===== src/rtl/restoring_div_pkg.sv =====
// Shared types and defaults for the round-robin restoring divider.
package restoring_div_pkg;

    localparam int unsigned DEF_WIDTH   = 16;
    localparam int unsigned DEF_NUM_REQ = 2;

    // Quotient reported when the captured divisor is zero (all ones).
    localparam logic [DEF_WIDTH-1:0] DIV_BY_ZERO_Q = '1;

    typedef enum logic [1:0] {
        ST_IDLE = 2'd0,
        ST_RUN  = 2'd1,
        ST_DONE = 2'd2
    } state_t;

endpackage


===== src/rtl/restoring_div_arbiter_if.sv =====
// Requester/consumer bus of the shared divider.
interface restoring_div_arbiter_if #(
    parameter int unsigned WIDTH   = 16,
    parameter int unsigned NUM_REQ = 2,
    parameter int unsigned ID_W    = 1
);
    logic [NUM_REQ-1:0]       req_valid;
    logic [NUM_REQ-1:0]       req_ready;
    logic [NUM_REQ*WIDTH-1:0] req_dividend;
    logic [NUM_REQ*WIDTH-1:0] req_divisor;
    logic                     rsp_valid;
    logic                     rsp_ready;
    logic [ID_W-1:0]          rsp_id;
    logic [WIDTH-1:0]         rsp_quotient;
    logic [WIDTH-1:0]         rsp_remainder;
    logic                     rsp_div_by_zero;
    logic                     busy;

    // Producers/consumer side.
    modport master (
        output req_valid, req_dividend, req_divisor, rsp_ready,
        input  req_ready, rsp_valid, rsp_id, rsp_quotient, rsp_remainder,
               rsp_div_by_zero, busy
    );

    // Divider side.
    modport slave (
        input  req_valid, req_dividend, req_divisor, rsp_ready,
        output req_ready, rsp_valid, rsp_id, rsp_quotient, rsp_remainder,
               rsp_div_by_zero, busy
    );
endinterface


===== src/rtl/restoring_div_step.sv =====
// One restoring-division iteration: shift {R,Q}, trial subtract, restore or commit.
module restoring_div_step #(
    parameter int unsigned WIDTH = 16
) (
    input  logic [WIDTH-1:0] r,
    input  logic [WIDTH-1:0] q,
    input  logic [WIDTH-1:0] d,
    output logic [WIDTH-1:0] r_next,
    output logic [WIDTH-1:0] q_next
);
    logic [WIDTH-1:0] r_sh;
    logic [WIDTH-1:0] q_sh;
    logic [WIDTH:0]   trial;

    // R stays below 2^k after k steps, so the shifted remainder never overflows WIDTH bits.
    assign r_sh  = {r[WIDTH-2:0], q[WIDTH-1]};
    assign q_sh  = {q[WIDTH-2:0], 1'b0};
    assign trial = {1'b0, r_sh} - {1'b0, d};

    // Borrow means D does not fit: keep shifted R, quotient bit 0.
    always_comb begin
        r_next = r_sh;
        q_next = q_sh;
        if (!trial[WIDTH]) begin
            r_next    = trial[WIDTH-1:0];
            q_next[0] = 1'b1;
        end
    end
endmodule


===== src/rtl/restoring_div_arbiter.sv =====
// Round-robin shared 16-bit restoring divider with id-tagged responses.
module restoring_div_arbiter
    import restoring_div_pkg::*;
#(
    parameter int unsigned WIDTH   = DEF_WIDTH,
    parameter int unsigned NUM_REQ = DEF_NUM_REQ,
    parameter int unsigned ID_W    = $clog2(NUM_REQ)
) (
    input  logic                    clk,
    input  logic                    rst,
    restoring_div_arbiter_if.slave  bus
);
    localparam int unsigned CNT_W = $clog2(WIDTH);

    state_t             state;
    logic [WIDTH-1:0]   q_r;
    logic [WIDTH-1:0]   r_r;
    logic [WIDTH-1:0]   d_r;
    logic [CNT_W-1:0]   count;
    logic [ID_W-1:0]    last_grant;
    logic [ID_W-1:0]    id_r;
    logic               dbz_r;
    logic               valid_r;
    logic               busy_r;

    logic [NUM_REQ-1:0] grant;
    logic [ID_W-1:0]    grant_idx;
    logic [ID_W-1:0]    cand;
    logic               found;
    logic [WIDTH-1:0]   r_next;
    logic [WIDTH-1:0]   q_next;
    logic [WIDTH-1:0]   dividend_a [NUM_REQ];
    logic [WIDTH-1:0]   divisor_a  [NUM_REQ];
    logic [WIDTH-1:0]   sel_dividend;
    logic [WIDTH-1:0]   sel_divisor;

    // Split the flat operand buses into per-requester words.
    for (genvar i = 0; i < NUM_REQ; i++) begin : g_ops
        assign dividend_a[i] = bus.req_dividend[i*WIDTH +: WIDTH];
        assign divisor_a[i]  = bus.req_divisor[i*WIDTH +: WIDTH];
    end

    // Round-robin search starting just after the last granted requester.
    always_comb begin
        grant     = '0;
        grant_idx = '0;
        cand      = '0;
        found     = 1'b0;
        for (int unsigned k = 0; k < NUM_REQ; k++) begin
            cand = ID_W'((32'(last_grant) + 32'd1 + k) % NUM_REQ);
            if (!found && bus.req_valid[cand]) begin
                found     = 1'b1;
                grant_idx = cand;
            end
        end
        if (found) begin
            grant[grant_idx] = 1'b1;
        end
    end

    assign sel_dividend  = dividend_a[grant_idx];
    assign sel_divisor   = divisor_a[grant_idx];
    assign bus.req_ready = (state == ST_IDLE) ? grant : '0;

    restoring_div_step #(.WIDTH(WIDTH)) u_step (
        .r      (r_r),
        .q      (q_r),
        .d      (d_r),
        .r_next (r_next),
        .q_next (q_next)
    );

    // Control FSM, operand capture, iteration and response registers.
    always_ff @(posedge clk or posedge rst) begin
        if (rst) begin
            state      <= ST_IDLE;
            q_r        <= '0;
            r_r        <= '0;
            d_r        <= '0;
            count      <= '0;
            last_grant <= ID_W'(NUM_REQ - 1);
            id_r       <= '0;
            dbz_r      <= 1'b0;
            valid_r    <= 1'b0;
            busy_r     <= 1'b0;
        end else begin
            case (state)
                ST_IDLE: begin
                    if (found) begin
                        last_grant <= grant_idx;
                        id_r       <= grant_idx;
                        count      <= '0;
                        busy_r     <= 1'b1;
                        d_r        <= sel_divisor;
                        if (sel_divisor == '0) begin
                            q_r     <= '1;
                            r_r     <= sel_dividend;
                            dbz_r   <= 1'b1;
                            valid_r <= 1'b1;
                            state   <= ST_DONE;
                        end else begin
                            q_r     <= sel_dividend;
                            r_r     <= '0;
                            dbz_r   <= 1'b0;
                            state   <= ST_RUN;
                        end
                    end
                end
                ST_RUN: begin
                    q_r   <= q_next;
                    r_r   <= r_next;
                    count <= count + CNT_W'(1);
                    if (count == CNT_W'(WIDTH - 1)) begin
                        valid_r <= 1'b1;
                        state   <= ST_DONE;
                    end
                end
                ST_DONE: begin
                    if (bus.rsp_ready) begin
                        valid_r <= 1'b0;
                        busy_r  <= 1'b0;
                        state   <= ST_IDLE;
                    end
                end
                default: state <= ST_IDLE;
            endcase
        end
    end

    assign bus.rsp_valid       = valid_r;
    assign bus.rsp_id          = id_r;
    assign bus.rsp_quotient    = q_r;
    assign bus.rsp_remainder   = r_r;
    assign bus.rsp_div_by_zero = dbz_r;
    assign bus.busy            = busy_r;
endmodule


===== src/flat_wrapper.sv =====
// flat-port wrapper written by rule: the top's interface ports become plain ports
module restoring_div_arbiter_flat import restoring_div_pkg::*;
#(
    parameter int unsigned WIDTH   = DEF_WIDTH,
    parameter int unsigned NUM_REQ = DEF_NUM_REQ,
    parameter int unsigned ID_W    = $clog2(NUM_REQ)
)
  (clk, rst, bus_req_valid, bus_req_dividend, bus_req_divisor, bus_rsp_ready, bus_req_ready, bus_rsp_valid, bus_rsp_id, bus_rsp_quotient, bus_rsp_remainder, bus_rsp_div_by_zero, bus_busy);
  restoring_div_arbiter_if #(.WIDTH(WIDTH), .NUM_REQ(NUM_REQ), .ID_W(ID_W)) bus_i ();
  input  logic clk;
  input  logic rst;
  input wire logic [$bits(bus_i.req_valid)-1:0] bus_req_valid;
  input wire logic [$bits(bus_i.req_dividend)-1:0] bus_req_dividend;
  input wire logic [$bits(bus_i.req_divisor)-1:0] bus_req_divisor;
  input wire logic [$bits(bus_i.rsp_ready)-1:0] bus_rsp_ready;
  output wire logic [$bits(bus_i.req_ready)-1:0] bus_req_ready;
  output wire logic [$bits(bus_i.rsp_valid)-1:0] bus_rsp_valid;
  output wire logic [$bits(bus_i.rsp_id)-1:0] bus_rsp_id;
  output wire logic [$bits(bus_i.rsp_quotient)-1:0] bus_rsp_quotient;
  output wire logic [$bits(bus_i.rsp_remainder)-1:0] bus_rsp_remainder;
  output wire logic [$bits(bus_i.rsp_div_by_zero)-1:0] bus_rsp_div_by_zero;
  output wire logic [$bits(bus_i.busy)-1:0] bus_busy;
  assign bus_i.req_valid = bus_req_valid;
  assign bus_i.req_dividend = bus_req_dividend;
  assign bus_i.req_divisor = bus_req_divisor;
  assign bus_i.rsp_ready = bus_rsp_ready;
  assign bus_req_ready = bus_i.req_ready;
  assign bus_rsp_valid = bus_i.rsp_valid;
  assign bus_rsp_id = bus_i.rsp_id;
  assign bus_rsp_quotient = bus_i.rsp_quotient;
  assign bus_rsp_remainder = bus_i.rsp_remainder;
  assign bus_rsp_div_by_zero = bus_i.rsp_div_by_zero;
  assign bus_busy = bus_i.busy;
  restoring_div_arbiter #(.WIDTH(WIDTH), .NUM_REQ(NUM_REQ), .ID_W(ID_W)) u_core (.clk(clk), .rst(rst), .bus(bus_i));
endmodule

===== config.mk =====
export PLATFORM = asap7
export DESIGN_NAME = restoring_div_arbiter_flat
export DESIGN_NICKNAME = d
export VERILOG_FILES = /design/src/rtl/restoring_div_pkg.sv /design/src/rtl/restoring_div_arbiter_if.sv /design/src/rtl/restoring_div_step.sv /design/src/rtl/restoring_div_arbiter.sv /design/src/flat_wrapper.sv
export SDC_FILE = /design/constraint.sdc
export NUM_CORES = 1
export LEC_CHECK = 0
export BUFFER_PORTS_ARGS = -buffer_cell BUFx3_ASAP7_75t_R
export CAP_MARGIN = 20
export CORE_MARGIN = 1
export CORE_UTILIZATION = 40
export CORNER = BC
export CTS_CLUSTER_SIZE = 10
export DETAILED_ROUTE_END_ITERATION = 10
export SLEW_MARGIN = 15
export SYNTH_ARGS = -nofsm -noshare
export SYNTH_HDL_FRONTEND = slang
export SYNTH_SLANG_ARGS = --single-unit

===== constraint.sdc =====
# times in ps, capacitances in fF
create_clock -name clk -period 300 [get_ports clk]
set_input_delay 0 -clock clk [delete_from_list [all_inputs] [get_ports clk]]
set_output_delay 0 -clock clk [all_outputs]
set_load 1 [all_outputs]

== Word level (Yosys, flattened, before mapping) ==
Cells that the tools add are included.

* Add/subtract/negate cells: 4
* Order comparisons: 5
* Equal/unequal tests: 7
* Multiplexer cells: 41
* Bitwise gates (word level): 1
* Reduce and logical (&&, ||, !) cells: 13

{| class="wikitable"
|+ Operator list
! cell !! number
|-
| $mux 16 || 11
|-
| $pmux 16 s2 || 2
|-
| $sub 16x16->17 || 1
|-
| $logic_not 16->1 || 1
|-
| $mux 1 || 16
|-
| $mux 2 || 6
|-
| $pmux 4 s2 || 1
|-
| $lt 1x2->1 const B || 3
|-
| $pmux 2 s3 || 1
|-
| $reduce_and 3->1 || 2
|-
| $reduce_and 5->1 || 1
|-
| $add 4x1->4 const B || 1
|-
| $eq 4x4->1 const B || 1
|-
| $mux 4 || 1
|-
| $ne 2x1->1 const B || 2
|-
| $ne 2x2->1 const B || 2
|-
| $reduce_and 2->1 || 2
|-
| $reduce_bool 2->1 || 2
|-
| $pmux 1 s3 || 1
|-
| $reduce_bool 3->1 || 1
|-
| $add 1x1->1 const B || 2
|-
| $eq 2x1->1 const B || 1
|-
| $eq 2x2->1 const B || 1
|-
| $ge 2x2->1 const B || 1
|-
| 7 further kinds || 8
|}

* Flip-flop bits (word level): 59
* Output and inout bits: 38
* Word-level logic and storage cells: 81

== Logic depth before layout (Yosys ltp) ==
Gate-level depths: netlist (run 1).

* Depth after elaboration: 15
* Depth in mapped cells: 12

== Hierarchy ==
A second synthesis (run 1) with hierarchy kept.

* Cell total of the unflattened synthesis: 564
* Area total of the unflattened synthesis: 70.130 um2

{| class="wikitable"
|+ Modules (own cells, without submodules)
! module !! times used !! cells an instance !! area each (um2)
|-
| restoring_div_arbiter || 1 || 374 || 49.951
|-
| restoring_div_step || 1 || 190 || 20.179
|}

== Worst setup path after synthesis (run 1) ==
No wires, ideal clock.

* Path kind: reg-to-reg
* From: register u_core.d_r[1]
* To: register u_core.r_r[15], in the netlist u_core.bus.rsp_remainder[15]
* Data arrival time: 267.9 ps
* Data required time: 284.7 ps
* Slack: 16.8 ps
* Cell stages (with the launch flop): 11
* Buffers on the path: 1
* Period minus slack after synthesis: 283.2 ps
* Cell sequence: DFFASRHQNx1 INVx1 FAx1 MAJx2 OA211x2 OR4x1 AND4x2 BUFx6f OR2x6 OA211x2 AOI211x1

* Cells in the longest elaborated chain, start to end: 3

{| class="wikitable"
|+ RTL lines
! what !! RTL line !! RTL
|-
| start, declared || restoring_div_arbiter.sv:18 || <nowiki>logic [WIDTH-1:0] d_r;</nowiki>
|-
| start signal, assigned || restoring_div_arbiter.sv:94 || <nowiki>d_r <= sel_divisor;</nowiki>
|-
| $sub 16x16->17 || restoring_div_step.sv:18 || <nowiki>assign trial = {1'b0, r_sh} - {1'b0, d};</nowiki>
|-
| $mux 16 || restoring_div_step.sv:24 || <nowiki>if (!trial[WIDTH]) begin</nowiki>
|-
| $pmux 16 s2 || restoring_div_arbiter.sv:87 || <nowiki>case (state)</nowiki>
|-
| end signal, assigned || restoring_div_arbiter.sv:97 || <nowiki>r_r <= sel_dividend;</nowiki>
|-
| end signal, assigned || restoring_div_arbiter.sv:111 || <nowiki>r_r <= r_next;</nowiki>
|-
| end, declared || restoring_div_arbiter.sv:17 || <nowiki>logic [WIDTH-1:0] r_r;</nowiki>
|}

Every way passes these cells.
A chain may end at the register's enable or synchronous reset.

== Worst setup path after layout (run 1) ==
* From: register u_core.d_r[0]
* To: register u_core.r_r[15], in the netlist u_core.bus.rsp_remainder[15]

The elaborated chain is that of the path after synthesis.

==> flow_summary.yaml, run 1 <==
run_status:
  status: "finished, final reports clean"
floorplanning:
  initial_utilization_pct: 40.4
  core_um2: 183
  die_x_um: 15.6
  dieArea_um2: 243
  io_pins: 107
  num_rows: 50
  die_h_um: 15.6
logic_synthesis:
  yosysTopAreaCell: "DFFASRHQNx1"
  synthCells: 561
  ys_warn_count: 1
  yosys-top-cells-count: "DFFASRHQNx1, INVx1, AO21x1, AND2x2, OA211x2"
  synth.most_common_cell: "DFFASRHQNx1"
  ys_seq_area_share_pct: 30.3
  yosys_most_used_dff: "DFFASRHQNx1"
  synth_area_um2: 73.8
  synth_cell_types: 44
  synth_top_area_share_pct: 30.3
  synth_seq_cells: 59
  synth_area_leaders: "DFFASRHQNx1, AO21x1, OA211x2"
  synth.avg_cell_area_um2: 0.132
  async_flop_share_pct: 100
layout:
  utilization_pct: 51.8
  area_growth_pct: 28.5
  n_fill_cell: 987
  layout-drive-gt1-share_pct: 48.1
  antennaDiodeCount: 0
  final_cell_area_um2: 94.9
  stdcell_count: 897
  fin_nets: 862
place:
  place_area_um2: 87.6
  pre_cts_ws_ps: 11.8
  port_buffers: 106
  dp_hpwl_mm: 1.53
  placed_cells_incl_taps: 810
  gp_congestion: 0.591
routing:
  drtPass1Iterations: 4
  antenna_left: 0
  vias_per_cell: 7.14
  via_count: 6406
  routed_wl_mm: 1.97
  remaining_drc_errors: 0
  first_iter_violations: 148
  wl_per_cell_um: 2.20
timing:
  setup_viol: 0
  rsz0062_at_grt: "no"
  worst_slew_pin_slew_ps: 123
  slew_headroom_pct: 61.5
  timing.fmax_ghz: 3.41
  whs_ps: 2.70
  finalSetupTns_ps: 0
  setup_ws_ps: 6.50
  finClkSkew_ps: 3.20
  fin_crit_ps: 294
  finalCritPeriodShare_pct: 97.8
  hold_viol: 0
  drv_slew: 0
grt:
  grt_use_m2_pct: 23.8
  grt_max_degree: 37
  grt_pass1_wl_mm: 3.08
  grt_use_total_pct: 9.93
  grt_pass1_vias: 6017
  grt-ovfl-total: 0
  m4_usage_pct: 2.37
  grt.busiest_layer: "M2"
  grt_use_m3_pct: 19.2
clock_tree:
  insertion_delay_ps: 47
  cts_setup_buffers: 0
  cts_hold_buffers: 71
  ctsHtreeMaxLevel: 3
  cts_resized: 0
  cts.clk_slew.worst_paths_ps: 15
  cts_sinks: 59
  cts_buffer_depth: 2
  clock-root-buffer: "BUFx4"
  cts_tree: "built"
  cts_inserted_buffers: 9
power:
  vdd_drop_max_uv: 6100
  p_total_mw: 2.87
  p_leak_nw: 53.4
  pwr_density_cell_mw_per_mm2: 30200
setup_path:
  worstSetupPathType: "reg -> reg"
  end_kind: "flop"
  r2r_end: "u_core.bus.rsp_remainder[15]"
  ff2ff_path_depth: 10
  arrival_ps: 326
  crit_fanout: 15
  reg2reg_slack_ps: 6
  reg2reg_from: "u_core.d_r[0]"
  cp-start-kind: "flop"
  required_ps: 333
flow_run:
  drv_cap: 0
min_path:
  whs_path_depth: 5
  worstHoldStart: "bus_req_divisor[17]"
  holdCritPathClass: "in -> reg"
  worst_hold_path.endpoint: "u_core.d_r[1]"
==> per-layer routing <==
metal | part of all wire (%) | wire length (um)
M6 | 0 | 0
M4 | 9.5 | 188
M2 | 39 | 766
M7 | 0 | 0
M5 | 4.2 | 82
M3 | 47 | 934
==> power breakdown <==
part / total [mW] / switching [mW] / leakage [nW] / internal, mW
registers: 0.648 / 0.159 / 6.75 / 0.489
clock network: 0.285 / 0.117 / 1.74 / 0.168
logic: 1.94 / 0.926 / 44.9 / 1.01
==> sequential cells by signal (all words and copies together), names as in the netlist <==
register and cells:
u_core.bus.rsp_quotient 16, u_core.bus.rsp_remainder 16, u_core.d_r 16, u_core.count 4, u_core.state 2, u_core.bus.busy 1, u_core.bus.rsp_div_by_zero 1, u_core.bus.rsp_id 1
u_core.bus.rsp_valid 1, u_core.last_grant 1
==> worst max-delay path, cell delays in order (launching register included) <==
cell and delay (ps):
DFFASRHQNx1 40, INVx1 14, AND2x2 18, FAx1 20
MAJx2 27, OA211x2 26, OR4x1 29, AND4x2 32
OR2x6 31, OA211x2 29, AOI211x1 11
==> final cells by class <==
type	instances	area (um^2)	share of cell area, %
Timing Repair Buffer	203	16.9	17.8
Multi-Input combinational cell	400	45.3	47.8
Sequential cell	59	22.4	23.6
Tie cell	59	2.58	2.72
Clock buffer	14	1.92	2.03
Inverter	60	2.73	2.87
Clock inverter	2	0.146	0.154
Tap cell	100	2.92	3.07
==> cell families (layout without fill, tap and decap cells) <==
logic type / Yosys count / count (layout) / synth area share, %
DFF: 59 / 59 / 30.3
other: 1 / 59 / 0.0592
buffers and inverters: 101 / 279 / 8.29
adders and majority gates: 7 / 7 / 1.34
and+or+nand+nor: 144 / 144 / 18.4
xor gates and xnor gates: 27 / 27 / 5.98
AOI/OAI and AO/OA: 222 / 222 / 35.6
==> layout by cell type (no fill, tap or decap), drive strengths merged, types with 4 or more instances in the layout <==
cell / n
AOI22: 4
INV: 62
OA211: 34
OR3: 15
AO221: 11
AO22: 15
OR2: 11
AND4: 5
DFFASRHQN: 59
OR4: 8
OA22: 8
XNOR2: 26
AND3: 22
NAND3: 4
NAND2: 23
NOR3: 4
AOI21: 23
AO21: 52
AND2: 39
MAJ: 6
OA21: 27
BUF: 217
NOR2: 11
AO31: 6
TIEHI: 59
OAI21: 31
==> worst max-delay path by stage <==
stage | startpoint | depth (start not counted) | to
global route | u_core.d_r[0] | 10 | u_core.bus.rsp_remainder[15]
global placement | u_core.d_r[0] | 10 | u_core.bus.rsp_remainder[15]
detailed placement | u_core.d_r[0] | 10 | u_core.bus.rsp_remainder[15]
CTS | u_core.d_r[0] | 10 | u_core.bus.rsp_remainder[15]
finish | u_core.d_r[0] | 10 | u_core.bus.rsp_remainder[15]
floorplan | u_core.d_r[1] | 10 | u_core.bus.rsp_remainder[15]
Power figures use the tool's default switching activity.
==> run 2: changes to the inputs <==
ABC_AREA = 1   (was default)
==> run 2 against run 1 <==
Against the previous run: total power is 24% higher; clock power is 3% lower; setup slack better by 25 ps; area after synthesis is 14% higher; routed wire length is 2.2% higher; combinational power is 35% higher; first-iteration DRC count is 22% lower.
==> flow_summary.yaml, run 2 <==
run_status:
  status: "finished, final reports clean"
place:
  dp_hpwl_mm: 1.57
  port_buffers: 106
  pre_cts_ws_ps: 36.9
  placed_cells_incl_taps: 972
  place_area_um2: 97.4
  gp_congestion: 0.562
logic_synthesis:
  synth_area_um2: 83.9
  synth_top_area_share_pct: 26.7
  yosys_most_used_dff: "DFFASRHQNx1"
  async_flop_share_pct: 100
  ys_warn_count: 1
  synth.avg_cell_area_um2: 0.116
  synthCells: 722
  yosys-top-cells-count: "INVx1, NAND2x1, NOR2x1, OAI21x1, DFFASRHQNx1"
  ys_seq_area_share_pct: 26.7
  synth_area_leaders: "DFFASRHQNx1, NAND2x1, OAI21x1"
  synth.most_common_cell: "INVx1"
  synth_seq_cells: 59
  synth_cell_types: 31
  yosysTopAreaCell: "DFFASRHQNx1"
floorplanning:
  die_h_um: 16.5
  core_um2: 206
  num_rows: 53
  dieArea_um2: 272
  io_pins: 107
  die_x_um: 16.5
  initial_utilization_pct: 40.6
grt:
  grt_pass1_vias: 6398
  grt_use_total_pct: 9.43
  grt-ovfl-total: 0
  grt_max_degree: 43
  grt_pass1_wl_mm: 3.19
setup_path:
  r2r_end: "u_core.bus.rsp_remainder[4]"
  crit_fanout: 6
  reg2reg_slack_ps: 31
  path_delay_family: "compound AO/OA/AOI/OAI gates"
  critical_path.most_common_cell: "OAI21x1"
  arrival_ps: 302
  ff2ff_path_depth: 11
  end_kind: "flop"
  required_ps: 334
  cp-start-kind: "flop"
  crit_chain: "INVx1, FAx1, INVx1, NOR2x1, OAI21x1, OAI21x1, AOI21x1, BUFx3, OAI21x1, NOR2x1, OAI21x1"
  path_buf_inv: 3
  worstSetupPathType: "reg -> reg"
  critPathMaxStageDelay_ps: 55
  slowest_stage: "DFFASRHQNx1"
  reg2reg_from: "u_core.d_r[1]"
min_path:
  holdCritPathClass: "in -> reg"
  worstHoldStart: "bus_req_divisor[14]"
  whs_path_depth: 7
  worst_hold_path.endpoint: "u_core.d_r[14]"
routing:
  vias_per_cell: 6.26
  antenna_left: 0
  remaining_drc_errors: 0
  via_count: 6700
  routed_wl_mm: 2.02
  wl_per_cell_um: 1.88
  drtPass1Iterations: 4
  first_iter_violations: 116
layout:
  utilization_pct: 51.1
  layout-drive-gt1-share_pct: 33.6
  antennaDiodeCount: 0
  final_common_cell: "BUFx3"
  final_cell_area_um2: 105
  area_growth_pct: 25.8
  stdcell_count: 1071
  final_cell_mix: "BUFx3, INVx1, NAND2x1"
  fin_nets: 1030
flow_run:
  drv_cap: 0
power:
  p_leak_nw: 57.4
  vdd_drop_max_uv: 9030
  p_total_mw: 3.56
  pwr_density_cell_mw_per_mm2: 33800
clock_tree:
  cts_sinks: 59
  ctsHtreeMaxLevel: 3
  cts_tree: "built"
  cts_buffer_depth: 2
  cts_inserted_buffers: 9
  cts.clk_slew.worst_paths_ps: 17
  clock-root-buffer: "BUFx4"
  insertion_delay_ps: 48
  cts_resized: 0
timing:
  whs_ps: 1.99
  finalCritPeriodShare_pct: 89.6
  setup_viol: 0
  timing.fmax_ghz: 3.72
  setup_ws_ps: 31.3
  worst_slew_pin_slew_ps: 135
  slew_headroom_pct: 58.0
  rsz0062_at_grt: "no"
  fin_crit_ps: 269
  finClkSkew_ps: 3.44
  hold_viol: 0
  finalSetupTns_ps: 0
  drv_slew: 0
run 2: changes by cell type after synthesis, sizes merged, moves of 20 or more:
| cell | before | now |
|---|---|---|
| AND3 | 22 | 1 |
| AOI21 | 23 | 54 |
| INV | 60 | 119 |
| NAND2 | 23 | 118 |
| NOR2 | 11 | 95 |
| OA211 | 34 | 1 |
| OAI21 | 31 | 71 |
| XOR2 | 1 | 21 |
run 2: logic make-up (layout without fill, tap and decap cells):
group / count (synthesis) / count (layout) / synth area share, %
AND/OR/NAND/NOR: 263 / 263 / 29.1
AO/OA/AOI/OAI: 206 / 206 / 27.1
buffers and inverters: 157 / 342 / 10.1
flip-flops: 59 / 59 / 26.7
XOR/XNOR: 35 / 35 / 6.69
adder cells (fa/ha/maj): 1 / 1 / 0.243
other: 1 / 59 / 0.0522
run 2: where the power goes:
| part | internal, mW | switching, mW |
|---|---|---|
| sequential | 0.482 | 0.183 |
| clock | 0.147 | 0.129 |
| combinational | 1.13 | 1.50 |
| total | 1.76 | 1.81 |
run 2: worst reg2reg max path, stage by stage (launching register included):
cell and delay, ps:
DFFASRHQNx1 55, INVx1 22, FAx1 35, INVx1 19, NOR2x1 16, OAI21x1 10
OAI21x1 14, AOI21x1 23, BUFx3 27, OAI21x1 15, NOR2x1 11, OAI21x1 10
run 2: timing repair:
action,CTS,global route
hold buffers,83,0
setup buffers,0,0
endpoints found under the hold margin,83,0
run 2: metal layers:
metal  GRT usage, %  vias up  routed length [um]
M1                -     2668                   -
M2             21.5     3630                 785
M3             18.8      345                 972
M4             3.19       57                 196
M5             2.50        0                  61
M6                0        0                   0
M7                0        -                   0
run 2: worst max path at each step:
stage / to / slack (ps) / cells after the start / from
final: u_core.bus.rsp_remainder[4] / 31 / 11 / u_core.d_r[1]
after detailed placement: u_core.bus.rsp_remainder[4] / 37 / 11 / u_core.d_r[1]
after CTS: u_core.bus.rsp_remainder[4] / 34 / 11 / u_core.d_r[1]
after global routing: u_core.bus.rsp_remainder[3] / 23 / 11 / u_core.d_r[1]
after floorplan: u_core.bus.rsp_remainder[10] / 33 / 13 / u_core.bus.rsp_quotient[15]
after global placement: u_core.bus.rsp_remainder[4] / 40 / 11 / u_core.d_r[1]
run 2: final cells by class:
class	instances	area (um^2)
clock buffers	12	1.62
clock inverters	4	0.350
fillers	1226	101
inverters	119	5.26
multi-input cells	505	53.0
flip-flops and latches	59	22.4
well taps	106	3.09
tie cells	59	2.58
repair buffers	207	17.2
